The PDK used here is IHP SG13G2 with a modified .lib file: the timing, capacitance and power values were changed, while the .lef, .gds and wire RC files are unchanged. All results below are for the modified .lib, and differ from what the original PDK gives.

File: src/rtl/l2_arb_pkg.sv
// Shared types and constants for the L1-to-L2 request arbiter.
package l2_arb_pkg;

    typedef enum logic [1:0] {
        IDLE    = 2'd0,
        GRANT_I = 2'd1,
        GRANT_D = 2'd2
    } arb_state_t;

    typedef enum logic {
        REQ_I = 1'b0,
        REQ_D = 1'b1
    } requester_t;

    localparam int L2_LINE_W = 256;
    localparam int L2_BE_W   = 32;

endpackage

File: src/rtl/l2_arbiter.sv
// l2_arbiter: serialises I-cache and D-cache line requests onto the single
// L2 request port and routes the L2 completion back to the granted side.
// A mandatory IDLE cycle separates consecutive grants.
// Optional feature macro: L2_ARB_ROUND_ROBIN_EN (round-robin on simultaneous
// requests); when undefined the D-cache wins every tie.
module l2_arbiter
    import l2_arb_pkg::*;
#(
    parameter int ADDR_W = 32,
    parameter int LINE_W = L2_LINE_W
) (
    input  logic                  clk,
    input  logic                  rst_n,
    input  logic                  icache_read,
    input  logic [ADDR_W-1:0]     icache_address,
    output logic [LINE_W-1:0]     icache_rdata,
    output logic                  icache_resp,
    input  logic                  dcache_read,
    input  logic                  dcache_write,
    input  logic [ADDR_W-1:0]     dcache_address,
    input  logic [LINE_W-1:0]     dcache_wdata,
    input  logic [LINE_W/8-1:0]   dcache_byte_enable,
    output logic [LINE_W-1:0]     dcache_rdata,
    output logic                  dcache_resp,
    output logic                  l2_read,
    output logic                  l2_write,
    output logic [ADDR_W-1:0]     l2_address,
    output logic [LINE_W-1:0]     l2_wdata,
    output logic [LINE_W/8-1:0]   l2_byte_enable256,
    input  logic [LINE_W-1:0]     l2_rdata,
    input  logic                  l2_resp
);

    arb_state_t state_reg, state_next;
    requester_t last_grant_reg, last_grant_next;

    logic icache_req;
    logic dcache_req;

    assign icache_req = icache_read;
    assign dcache_req = dcache_read | dcache_write;

    // Read data is shared; each side only trusts it while its resp is high.
    assign icache_rdata = l2_rdata;
    assign dcache_rdata = l2_rdata;

    // State and last-served flops; reset drops any grant immediately.
    always_ff @(posedge clk or negedge rst_n) begin
        if (!rst_n) begin
            state_reg      <= IDLE;
            last_grant_reg <= REQ_I;
        end else begin
            state_reg      <= state_next;
            last_grant_reg <= last_grant_next;
        end
    end

    // Next-state: pick a winner in IDLE, hold a grant until L2 completes.
    always_comb begin
        state_next      = state_reg;
        last_grant_next = last_grant_reg;
        case (state_reg)
            IDLE: begin
                if (icache_req && dcache_req) begin
`ifdef L2_ARB_ROUND_ROBIN_EN
                    state_next = (last_grant_reg == REQ_I) ? GRANT_D : GRANT_I;
`else
                    state_next = GRANT_D;
`endif
                end else if (icache_req) begin
                    state_next = GRANT_I;
                end else if (dcache_req) begin
                    state_next = GRANT_D;
                end
            end
            GRANT_I: begin
                if (l2_resp) begin
                    state_next      = IDLE;
                    last_grant_next = REQ_I;
                end
            end
            GRANT_D: begin
                if (l2_resp) begin
                    state_next      = IDLE;
                    last_grant_next = REQ_D;
                end
            end
            default: state_next = IDLE;
        endcase
    end

    // Output mux: the granted side's live inputs drive L2; resp goes only to it.
    always_comb begin
        l2_read           = 1'b0;
        l2_write          = 1'b0;
        l2_address        = '0;
        l2_wdata          = '0;
        l2_byte_enable256 = '0;
        icache_resp       = 1'b0;
        dcache_resp       = 1'b0;
        case (state_reg)
            GRANT_I: begin
                l2_read     = icache_read;
                l2_address  = icache_address;
                icache_resp = l2_resp;
            end
            GRANT_D: begin
                // A write always wins over a simultaneous (illegal) read.
                l2_read           = dcache_read & ~dcache_write;
                l2_write          = dcache_write;
                l2_address        = dcache_address;
                l2_wdata          = dcache_wdata;
                l2_byte_enable256 = dcache_byte_enable;
                dcache_resp       = l2_resp;
            end
            default: ;
        endcase
    end

    // Simulation check: the D-cache must never read and write at once.
    always @(posedge clk) begin
        if (rst_n) begin
            assert (!(dcache_read && dcache_write))
            else $warning("l2_arbiter: dcache_read and dcache_write both high (last_grant=%0d)",
                          last_grant_reg);
        end
    end

endmodule

File: config.mk
export PLATFORM = ihp-sg13g2
export DESIGN_NAME = l2_arbiter
export DESIGN_NICKNAME = d
export VERILOG_FILES = /design/src/rtl/l2_arb_pkg.sv /design/src/rtl/l2_arbiter.sv
export SDC_FILE = /design/constraint.sdc
export NUM_CORES = 1
export LEC_CHECK = 0
export ABC_AREA = 1
export BUFFER_PORTS_ARGS = -buffer_cell sg13g2_buf_1
export CAP_MARGIN = 25
export CORE_AREA = 18 18 478 481
export CTS_CLUSTER_SIZE = 5
export DETAILED_ROUTE_END_ITERATION = 10
export DIE_AREA = 0 0 496 499
export GPL_ROUTABILITY_DRIVEN = 1
export LIB_FILES = /design/modified/sg13g2_stdcell_typ_1p20V_25C.lib
export PLACE_DENSITY = 0.3
export SKIP_LAST_GASP = 1
export SLEW_MARGIN = 40
export SYNTH_ARGS = -nofsm -noshare
export SYNTH_HDL_FRONTEND = slang
export SYNTH_SLANG_ARGS = --single-unit
File: constraint.sdc
create_clock -name clk -period 0.8 [get_ports clk]
set_input_delay 0.16 -clock clk [delete_from_list [all_inputs] [get_ports clk]]
set_output_delay 0.16 -clock clk [all_outputs]
set_load 0.05 [all_outputs]
File: ihp-sg13g2_excerpts/config.mk
# From ihp-sg13g2/config.mk (excerpt)
# The design's config.mk overrides what is set with ?=.
export DONT_USE_CELLS += \
sg13g2_lgcp_1 \
sg13g2_sighold \
sg13g2_slgcp_1 \
sg13g2_dfrbp_2
export CORE_MARGIN ?= 17.5
export PLACE_DENSITY ?= 0.65
export MIN_ROUTING_LAYER    ?= Metal2
export MAX_ROUTING_LAYER    ?= Metal5
File: ihp-sg13g2_excerpts/tech.lef
# From ihp-sg13g2/lef/sg13g2_tech.lef (excerpt)
LAYER Metal2
  TYPE ROUTING ;
  DIRECTION VERTICAL ;
  PITCH 0.48 ;
  WIDTH 0.20 ;
END Metal2
LAYER Metal3
  TYPE ROUTING ;
  DIRECTION HORIZONTAL ;
  PITCH 0.42 ;
  WIDTH 0.20 ;
END Metal3
LAYER Metal4
  TYPE ROUTING ;
  DIRECTION VERTICAL ;
  PITCH 0.48 ;
  WIDTH 0.20 ;
END Metal4
LAYER Metal5
  TYPE ROUTING ;
  DIRECTION HORIZONTAL ;
  PITCH 0.42 ;
  WIDTH 0.20 ;
END Metal5
# From ihp-sg13g2/lef/sg13g2_stdcell.lef (excerpt)
SITE CoreSite
  CLASS CORE ;
  SIZE 0.48 BY 3.78 ;
END CoreSite
File: ihp-sg13g2_excerpts/setRC.tcl
# From ihp-sg13g2/setRC.tcl (excerpt)
# Resistance in kohm and capacitance in pF, per um of wire. Final timing uses extracted values instead.
set_layer_rc -layer Metal2 -resistance 2.53519E-03 -capacitance 1.69121E-04
set_layer_rc -layer Metal3 -resistance 1.54329E-03 -capacitance 1.82832E-04
set_layer_rc -layer Metal4 -resistance 6.31424E-04 -capacitance 1.66454E-04
set_layer_rc -layer Metal5 -resistance 6.84051E-04 -capacitance 8.57431E-05
set_wire_rc -signal -resistance 2.07259E-03 -capacitance 1.73072E-04
set_wire_rc -clock -resistance 2.48603E-03 -capacitance 1.44812E-04
File: ihp-sg13g2_excerpts/modified/cells.lib
/* modified .lib: these are not the original PDK's values */
/* Excerpt of the modified library that the flow read. Cells: for some kinds of gate, the type with
   the most total area after synthesis of run 1. Some cells of the worst setup path after synthesis
   of run 1 are included. Some of that path's arcs have their delay table, with only the index
   points near the path's slews and loads. Further tables are examples, with their first few index
   points only. Everything else is left out. */
/* /design/modified/sg13g2_stdcell_typ_1p20V_25C.lib (modified) */
library (sg13g2_stdcell_typ_1p20V_25C) {
  delay_model : table_lookup;
  capacitive_load_unit (1,pf);
  leakage_power_unit : "1pW";
  time_unit : "1ns";
  voltage_unit : "1V";
  nom_voltage : 1.2;
  power_lut_template (POWER_7x7ds1) {
    variable_1 : input_transition_time;
    variable_2 : total_output_net_capacitance;
  }
  lu_table_template (TIMING_DELAY_7x7ds1) {
    variable_1 : input_net_transition;
    variable_2 : total_output_net_capacitance;
  }
  cell (sg13g2_buf_1) {
    area : 7.2576;
    cell_leakage_power : 79.4282;
    pin (X) {
      direction : "output";
      function : "A";
      max_capacitance : 0.3;
      internal_power () {
        related_pin : "A";
        rise_power (POWER_7x7ds1) {
          index_1 ("0.0186, 0.0966");
          index_2 ("0.001, 0.0234");
          values ( \
            "0.005943, 0.0063694", \
            "0.00566077, 0.00601027" \
          );
        }
      }
    }
    pin (A) {
      direction : "input";
      capacitance : 0.00167491;
      rise_capacitance : 0.00169662;
      fall_capacitance : 0.0016532;
    }
  }
  cell (sg13g2_buf_4) {
    area : 14.5152;
    pin (X) {
      direction : "output";
      function : "A";
      max_capacitance : 1.2;
      timing () {
        related_pin : "A";
        timing_sense : positive_unate;
        timing_type : combinational;
        cell_fall (TIMING_DELAY_7x7ds1) {
          index_1 ("0.0186, 0.0966");
          index_2 ("0.001, 0.0936");
          values ( \
            "0.0580735, 0.117781", \
            "0.0928559, 0.153501" \
          );
        }
      }
    }
    pin (A) {
      direction : "input";
      capacitance : 0.00273959;
      rise_capacitance : 0.00285581;
      fall_capacitance : 0.00262338;
    }
  }
  cell (sg13g2_buf_8) {
    area : 23.5872;
    pin (X) {
      direction : "output";
      function : "A";
      max_capacitance : 2.4;
      timing () {
        related_pin : "A";
        timing_sense : positive_unate;
        timing_type : combinational;
        cell_rise (TIMING_DELAY_7x7ds1) {
          index_1 ("0.0186, 0.0966, 0.174");
          index_2 ("0.001, 0.1872");
          values ( \
            "0.0519595, 0.119701", \
            "0.087121, 0.155956", \
            "0.109997, 0.180658" \
          );
        }
      }
    }
    pin (A) {
      direction : "input";
      capacitance : 0.00633868;
      rise_capacitance : 0.00644455;
      fall_capacitance : 0.00623281;
    }
  }
  cell (sg13g2_dfrbpq_1) {
    area : 48.9888;
    cell_leakage_power : 280.784;
    pin (Q) {
      direction : "output";
      function : "IQ";
      max_capacitance : 0.3;
      timing () {
        related_pin : "CLK";
        timing_sense : non_unate;
        timing_type : rising_edge;
        cell_rise (TIMING_DELAY_7x7ds1) {
          index_1 ("0.0186, 0.0966, 0.174");
          index_2 ("0.001, 0.0234");
          values ( \
            "0.106292, 0.150658", \
            "0.13184, 0.176597", \
            "0.149295, 0.19397" \
          );
        }
      }
    }
    pin (CLK) {
      direction : "input";
      capacitance : 0.00304665;
      rise_capacitance : 0.00326629;
      fall_capacitance : 0.0027904;
    }
    pin (D) {
      direction : "input";
      capacitance : 0.00156158;
      rise_capacitance : 0.00155048;
      fall_capacitance : 0.00157269;
    }
    pin (RESET_B) {
      direction : "input";
      capacitance : 0.00559533;
      rise_capacitance : 0.00560625;
      fall_capacitance : 0.00558622;
    }
    ff (IQ,IQN) {
      clear : "RESET_B'";
      clocked_on : "CLK";
      next_state : "D";
    }
  }
  cell (sg13g2_inv_1) {
    area : 5.4432;
    cell_leakage_power : 27.0914;
    pin (Y) {
      direction : "output";
      function : "!(A)";
      max_capacitance : 0.3;
      timing () {
        related_pin : "A";
        timing_sense : negative_unate;
        timing_type : combinational;
        cell_rise (TIMING_DELAY_7x7ds1) {
          index_1 ("0.0186, 0.0966, 0.174");
          index_2 ("0.001, 0.0234, 0.039");
          values ( \
            "0.0117219, 0.0483912, 0.0730381", \
            "0.022705, 0.072606, 0.0982349", \
            "0.0281918, 0.0917871, 0.120405" \
          );
        }
      }
    }
    pin (A) {
      direction : "input";
      capacitance : 0.0031542;
      rise_capacitance : 0.00321112;
      fall_capacitance : 0.00309728;
    }
  }
  cell (sg13g2_nand2_1) {
    area : 7.2576;
    cell_leakage_power : 47.1224;
    pin (Y) {
      direction : "output";
      function : "!(A*B)";
      max_capacitance : 0.3;
    }
    pin (A) {
      direction : "input";
      capacitance : 0.00271277;
      rise_capacitance : 0.00275198;
      fall_capacitance : 0.00267357;
    }
    pin (B) {
      direction : "input";
      capacitance : 0.00279943;
      rise_capacitance : 0.00291027;
      fall_capacitance : 0.00268859;
    }
  }
  cell (sg13g2_nand2_2) {
    area : 10.8864;
    pin (Y) {
      direction : "output";
      function : "!(A*B)";
      max_capacitance : 0.6;
      timing () {
        related_pin : "B";
        timing_sense : negative_unate;
        timing_type : combinational;
        cell_fall (TIMING_DELAY_7x7ds1) {
          index_1 ("0.0186, 0.0966");
          index_2 ("0.001, 0.0468");
          values ( \
            "0.0201239, 0.079911", \
            "0.0344133, 0.102092" \
          );
        }
      }
    }
    pin (A) {
      direction : "input";
      capacitance : 0.00525612;
      rise_capacitance : 0.00534317;
      fall_capacitance : 0.00516909;
    }
    pin (B) {
      direction : "input";
      capacitance : 0.00537034;
      rise_capacitance : 0.00559517;
      fall_capacitance : 0.00514551;
    }
  }
  cell (sg13g2_nor2b_2) {
    area : 12.7008;
    cell_leakage_power : 94.1833;
    pin (Y) {
      direction : "output";
      function : "!(A+!B_N)";
      max_capacitance : 0.6;
      timing () {
        related_pin : "A";
        timing_sense : negative_unate;
        timing_type : combinational;
        cell_rise (TIMING_DELAY_7x7ds1) {
          index_1 ("0.0186, 0.0966, 0.174");
          index_2 ("0.001, 0.0468");
          values ( \
            "0.0178187, 0.0968124", \
            "0.0297571, 0.117301", \
            "0.0357879, 0.136777" \
          );
        }
      }
      internal_power () {
        related_pin : "B_N";
        rise_power (POWER_7x7ds1) {
          index_1 ("0.0186, 0.0966, 0.174");
          index_2 ("0.001, 0.0468, 0.078");
          values ( \
            "0.0073287, 0.00774578, 0.00772916", \
            "0.0072091, 0.00761095, 0.00761478", \
            "0.00715731, 0.00756647, 0.00756612" \
          );
        }
      }
    }
    pin (A) {
      direction : "input";
      capacitance : 0.0055015;
      rise_capacitance : 0.00565314;
      fall_capacitance : 0.00534987;
    }
    pin (B_N) {
      direction : "input";
      capacitance : 0.00260006;
      rise_capacitance : 0.00264327;
      fall_capacitance : 0.00255684;
    }
  }
  cell (sg13g2_o21ai_1) {
    area : 9.072;
    cell_leakage_power : 93.7136;
    pin (Y) {
      direction : "output";
      function : "!((A1+A2)*B1)";
      max_capacitance : 0.3;
      timing () {
        related_pin : "A2";
        timing_sense : negative_unate;
        timing_type : combinational;
        cell_rise (TIMING_DELAY_7x7ds1) {
          index_1 ("0.0186, 0.0966, 0.174");
          index_2 ("0.039, 0.0648");
          values ( \
            "0.194242, 0.300665", \
            "0.21583, 0.322324", \
            "0.236974, 0.343492" \
          );
        }
      }
      internal_power () {
        related_pin : "B1";
        rise_power (POWER_7x7ds1) {
          index_1 ("0.0186, 0.0966");
          index_2 ("0.001, 0.0234, 0.039");
          values ( \
            "0.00269278, 0.00350936, 0.00349724", \
            "0.00244892, 0.00313407, 0.00319603" \
          );
        }
      }
    }
    pin (A1) {
      direction : "input";
      capacitance : 0.00333783;
      rise_capacitance : 0.00342954;
      fall_capacitance : 0.00324613;
    }
    pin (A2) {
      direction : "input";
      capacitance : 0.00330719;
      rise_capacitance : 0.00349226;
      fall_capacitance : 0.00312212;
    }
    pin (B1) {
      direction : "input";
      capacitance : 0.00317753;
      rise_capacitance : 0.00326662;
      fall_capacitance : 0.00308844;
    }
  }
}
# results with the modified .lib
# Cells and area after synthesis of run 1, for the excerpt's cell types
[synth_cell_usage]
columns = ["cell", "count", "total_area_um2"]
rows = [
  ["buf_1", 512, 3715.9],
  ["nor2b_2", 269, 3416.5],
  ["o21ai_1", 34, 308.4],
  ["nand2_1", 35, 254.0],
  ["inv_1", 34, 185.1],
  ["dfrbpq_1", 2, 98.0],
  ["buf_8", 4, 94.3],
  ["buf_4", 5, 72.6],
  ["nand2_2", 1, 10.9],
  ["types not in the excerpt (8)", 60, 1672.9],
  ["total", 956, 9828.6],
]

# Worst setup path after synthesis of run 1, arc by arc
# No wires, ideal clock.
[synth_path_start]
kind = "register -> output"
launch_clk_at_ns = 0.0000
[synth_path_arcs]
columns = ["cell", "pins", "edges", "in_slew_ns", "load_pF", "cell_delay_ns", "out_arrival_ns"]
rows = [
  ["dfrbpq_1", "CLK->Q", "rise->rise", 0.0000, 0.0064, 0.1110, 0.1110],
  ["buf_8", "A->X", "rise->rise", 0.0259, 0.0220, 0.0629, 0.1739],
  ["nand2_2", "B->Y", "rise->fall", 0.0231, 0.0124, 0.0360, 0.2098],
  ["buf_16", "A->X", "fall->fall", 0.0315, 0.0503, 0.0726, 0.2824],
  ["buf_4", "A->X", "fall->fall", 0.0240, 0.0312, 0.0800, 0.3624],
  ["o21ai_1", "A2->Y", "fall->rise", 0.0358, 0.0500, 0.2444, 0.6068],
]
[synth_path_end]
t_arrival_ns = 0.6068
required_ns = 0.6400
slack_ns = 0.0332

# results with the modified .lib
==> results.toml, run 1 <==
[status]
outcome = "finished with violations"
failed_checks = "setup timing"

[synth]
syn_nets = 1570
yosys.area.top_type = "buf_1"
syn-instance-count = 956
avgSynthCellArea_um2 = 10.3
ys_seq_area_share_pct = 0.997
synth-seq-cells = 2
syn_area_um2 = 9830
synthDistinctLibCells = 17
ys_warn_count = 1
synth_top_area_share_pct = 37.8
yosys-top-cells-area = "buf_1, nor2b_2, buf_16"

[critical_path]
worstSetupPathType = "reg -> out"
required_ns = 0.64
cp_data_arrival_time_ns = 0.85
endpoint_kind = "output port"
start_kind = "flip-flop"
path_max_fanout = 7

[finish]
nFillCells = 16067
fin_area_um2 = 19600
areaGrowthSynthToFinish_pct = 99.1
final_util_pct = 9.24
final_nets = 1859
fin_cells = 1248
layout-drive-gt1-share_pct = 59.5
largest_reg_flops = 2

[clocking]
clockBufferDepth = 2
clk_latency_ns = 0.11
clockRootBuffer = "buf_16"
hold_buffers = 0
clk_pin_slew_ns = 0.01
htree_num_levels = 1
numCtsBuffers = 3
clock-sinks = 2
tritoncts = "built"

[die]
num_rows = 122
taps = 0
chipWidth_um = 496
initial_core_util_pct = 4.64
design.die.area_um2 = 248000
core_area_um2 = 212000
io_pins = 1450
die_h_um = 499

[sta]
drv_fanout = 0
fin_crit_ns = 1.01
fmax_mhz = 992
timing.final.crit_share_pct = 126
max_slew.worst_pin.slew_ns = 0.229
hold_violations = 0
drv_slew = 0
rsz0062_at_grt = "true"
fin_skew_ns = 0.000102
worst_slack_ns = -0.208
maxSlewHeadroom_pct = 90.9
setup_viol = 323

[global_route]
overflow = 0
first_global_vias = 7666
grt_first_pass_wirelength_um = 163000
grt_usage_pct = 7.22
grt_antenna_before_repair = 37
grt_max_degree = 9

[power_and_ir_drop]
p_leak_nw = 5760
power_density_nw_per_um2 = 1910
ir_drop_uv = 28900

[placement]
dpl_cell_area_um2 = 10800
placed_cells = 1198
gp_congestion = 0.632
dp_hpwl_um = 139000
portBuffers = 681

[flow_run]
maxCapViolations = 0

[routing]
routed_wl_um = 145000
drc_errors = 0
wire_per_inst_um = 116
drt_iter0_drc = 333
antenna_left = 0
vias = 6984
via_per_inst = 5.60
first_pass_iters = 4

[hold_path]
min_path_type = "in -> reg"
-- cell usage in the layout (no fill, tap or decap) --
cell type / synthesis / routed
nand3_1: 2 / 2
inv_1: 34 / 33
buf_2: 0 / 10
nand2_1: 35 / 35
nor2b_2: 269 / 285
buf_8: 4 / 346
dfrbpq_1: 2 / 1
o21ai_1: 34 / 34
antennanp: 0 / 5
inv_2: 0 / 1
buf_16: 31 / 81
nor3_1: 1 / 1
buf_4: 5 / 13
nand2_2: 1 / 1
nor2_1: 2 / 2
buf_1: 512 / 389
nand3b_1: 1 / 1
nor2_2: 2 / 2
nand2b_1: 1 / 1
nor2b_1: 20 / 4
dfrbpq_2: 0 / 1
-- cells by family (layout without fill, tap and decap cells) --
kind of cell	Yosys count	after routing	synth area share (%)
buf+inv	586	873	55.7
simple gates	334	334	40.2
compound gates	34	34	3.14
flops	2	2	0.997
other cells	0	5	0
-- layer usage --
metal / GRT usage [%] / wire length, µm / vias up
Metal1: - / - / 2913
Metal2: 11.9 / 54700 / 3600
Metal3: 15.3 / 83300 / 320
Metal4: 0.117 / 1210 / 151
Metal5: 1.03 / 6100 / -
-- synth_stat cells --
master / n
nand2_1: 35
nor2_1: 2
buf_8: 4
nand3_1: 2
buf_4: 5
buf_1: 512
buf_16: 31
o21ai_1: 34
nand2_2: 1
nand3b_1: 1
nor2b_1: 20
inv_1: 34
nand2b_1: 1
nor2b_2: 269
dfrbpq_1: 2
nor3_1: 1
nor2_2: 2
-- what timing repair did --
action	CTS	global route
endpoints found under the setup margin	324	324
pin swaps	8	4
resized for setup	955	136
setup buffers	29	27
-- final timing paths --
check / startpoint / to / slack [ns] / cells past startpoint
worst max-delay path: state_reg[0] / l2_byte_enable256[3] / -0.21 / 9
worst min register to register: state_reg[0] / state_reg[1] / 0.30 / 4
worst min-delay path: icache_read / state_reg[0] / 0.19 / 3
max in group asynchronous: rst_n / state_reg[0] / 0.54 / 1
min in group asynchronous: rst_n / state_reg[0] / 0.24 / 1
worst max register to register: state_reg[0] / state_reg[0] / 0.36 / 5
-- worst max-delay path, stage by stage, from the launching register on --
cell and delay [ns]:
dfrbpq_2 0.12, inv_2 0.02, nand2_2 0.08, buf_1 0.11, buf_16 0.08, buf_16 0.07, buf_2 0.08, buf_16 0.07
nor2b_2 0.03, buf_8 0.08
-- metrics by stage --
stage | hold WS, ns | total power [mW] | TNS [ns] | setup slack, ns
after floorplan | 0.182 | 18.0 | 0 | 0.0332
after global placement | 0.269 | 20.1 | -74.74 | -0.410
after detailed placement | 0.259 | 20.1 | -74.25 | -0.404
after CTS | 0.151 | 35.4 | -73.75 | -0.300
after global routing | 0.156 | 38.9 | -82.08 | -0.325
final | 0.191 | 37.4 | -39.29 | -0.208
-- final cells by class --
type	instances	area, µm²	area share [%]
Antenna cell	5	27.2	0.139
Multi-Input combinational cell	368	4310	22.1
Sequential cell	2	99.8	0.510
Timing Repair Buffer	836	14800	75.6
Inverter	34	187	0.955
Clock buffer	3	136	0.695
-- report_power, final --
part | switching (mW) | internal, mW
sequential | 0.0113 | 0.155
clock | 0.0739 | 0.564
combinational | 16.6 | 19.9
total | 16.7 | 20.7
Note: power is estimated with default switching activity, not from simulation.
==> run 2, diff against run 1 <==
Clock period 0.8 ns to 0.95 ns, I/O delays scaled along.
# results with the modified .lib
==> run 2 against run 1 <==
The run still ends with setup timing unresolved. Highest routed layer unchanged. Clock power fell by 15%. Largest cell class unchanged. Critical path type unchanged. Critical path depth decreased by 1. Sequential share of layout area about the same.
==> results.toml, run 2 (synthesized netlist as in run 1, its figures left out) <==
[critical_path]
cpMaxStageDelayCell = "dfrbpq_2"
crit_path_frequent_cell = "buf_8"
cp_data_arrival_time_ns = 0.87
slowest_delay_ns = 0.13
cp_top_family = "buffers and inverters"
start_kind = "flip-flop"
path_max_fanout = 7
endpoint_kind = "output port"
required_ns = 0.76
worstSetupPathType = "reg -> out"
crit_chain = "inv_2 -> nand2_2 -> buf_1 -> buf_8 -> buf_8 -> buf_4 -> o21ai_1 -> buf_8"
path_buf_inv = 6

[routing]
metal4_length_um = 873
routed_wl_um = 144000
drc_errors = 0
drt_iter0_drc = 277
vias = 6908
antenna_left = 0
first_pass_iters = 4
drt-metal2-wl_um = 54200
wl_metal3_um = 82900
wire_per_inst_um = 117
via_per_inst = 5.59

[die]
initial_core_util_pct = 4.64
chipWidth_um = 496
die_h_um = 499
io_pins = 1450
design.die.area_um2 = 248000
taps = 0
core_area_um2 = 212000
num_rows = 122

[global_route]
overflow = 0
grt_first_pass_wirelength_um = 161000
grt_usage_pct = 7.15
grt_max_degree = 9
grt_antenna_before_repair = 38
first_global_vias = 7758

[sta]
hold_violations = 0
maxSlewHeadroom_pct = 91.1
drv_fanout = 0
drv_slew = 0
max_slew.worst_pin.slew_ns = 0.223
setup_viol = 273
setup_tns_ns = -11.35
timing.final.crit_share_pct = 111
fmax_mhz = 948
fin_skew_ns = 0.000139
rsz0062_at_grt = "true"
worst_slack_ns = -0.105
fin_crit_ns = 1.06

[finish]
nFillCells = 16111
layout-drive-gt1-share_pct = 59.6
final_util_pct = 8.78
final_nets = 1849
areaGrowthSynthToFinish_pct = 89.3
layout_commonest_cell = "buf_1"
largest_reg_flops = 2
layout_common_cells = "buf_1, buf_8, nor2b_2"
fin_area_um2 = 18600

[clocking]
tritoncts = "built"
clockRootBuffer = "buf_16"
htree_num_levels = 1
numCtsBuffers = 3
clockBufferDepth = 2
clk_pin_slew_ns = 0.01
clock-sinks = 2
clk_latency_ns = 0.11
hold_buffers = 0

[flow_run]
maxCapViolations = 0

[status]
failed_checks = "setup timing"
outcome = "finished with violations"

[placement]
dp_hpwl_um = 138000
portBuffers = 681
dpl_cell_area_um2 = 10800
gp_congestion = 0.635

[hold_path]
min_path_type = "in -> reg"

[power_and_ir_drop]
total_power_mw = 29.8
p_leak_nw = 5770
power_density_nw_per_um2 = 1600
ir_drop_uv = 31100
-- run 2: cell count changes in the layout (fill, tap and decap cells not counted) --
cell,before,now
nor2b_1,4,1
nor2b_2,285,288
buf_8,346,300
buf_16,81,68
buf_4,13,61
buf_1,389,387
buf_2,10,13
antennanp,5,3
-- run 2: cell type report --
cell class / instances / area [µm²] / share of cell area, %
timing repair buffer: 826 / 13800 / 74.4
multi-input combinational: 368 / 4330 / 23.3
inverter: 34 / 187 / 1.00
clock buffer: 3 / 136 / 0.732
sequential: 2 / 99.8 / 0.536
antenna: 3 / 16.3 / 0.0878
-- run 2: where the power goes --
group	total [mW]	switching, mW	internal (mW)
registers	0.141	0.0104	0.131
logic	29.1	13.9	15.2
clock network	0.548	0.0671	0.475
-- run 2: repair_timing --
item                       in CTS  in global routing
gates resized for setup       852                163
setup endpoints to repair     323                323
pin swaps                       2                  2
setup buffers                  16                 29
-- run 2: path summary, 6_finish.rpt --
| kind | end | startpoint | slack, ns | cells after the start |
|---|---|---|---|---|
| worst max-delay path | l2_address[21] | state_reg[0] | -0.11 | 8 |
| worst min-delay path | state_reg[0] | icache_read | 0.22 | 3 |
| worst max register to register | state_reg[0] | state_reg[1] | 0.52 | 4 |
| worst min register to register | state_reg[0] | state_reg[0] | 0.28 | 3 |
| max in group asynchronous | state_reg[1] | rst_n | 0.68 | 1 |
| min in group asynchronous | state_reg[0] | rst_n | 0.26 | 1 |
-- run 2: worst reg2reg max path, stage delays in order (launching register included) --
cell and delay [ns]:
dfrbpq_1 0.12, buf_1 0.10, nor2_1 0.06, nand3_1 0.05, nand2_1 0.02
-- run 2: per-layer routing --
layer / share of wire (%) / GRT usage, %
Metal4: 0.60 / 0.0992
Metal5: 4.4 / 1.06
Metal3: 57 / 15.2
Metal2: 38 / 11.7
-- run 2: per-stage QoR --
step	hold WS, ns	worst slack, ns	instances
6_report	0.218	-0.105	1236
4_1_cts	0.186	-0.166	1216
5_1_grt	0.195	-0.200	1233
3_5_place_dp	0.266	-0.267	1198
2_1_floorplan	0.182	0.153	956
3_3_place_gp	0.292	-0.288	1198
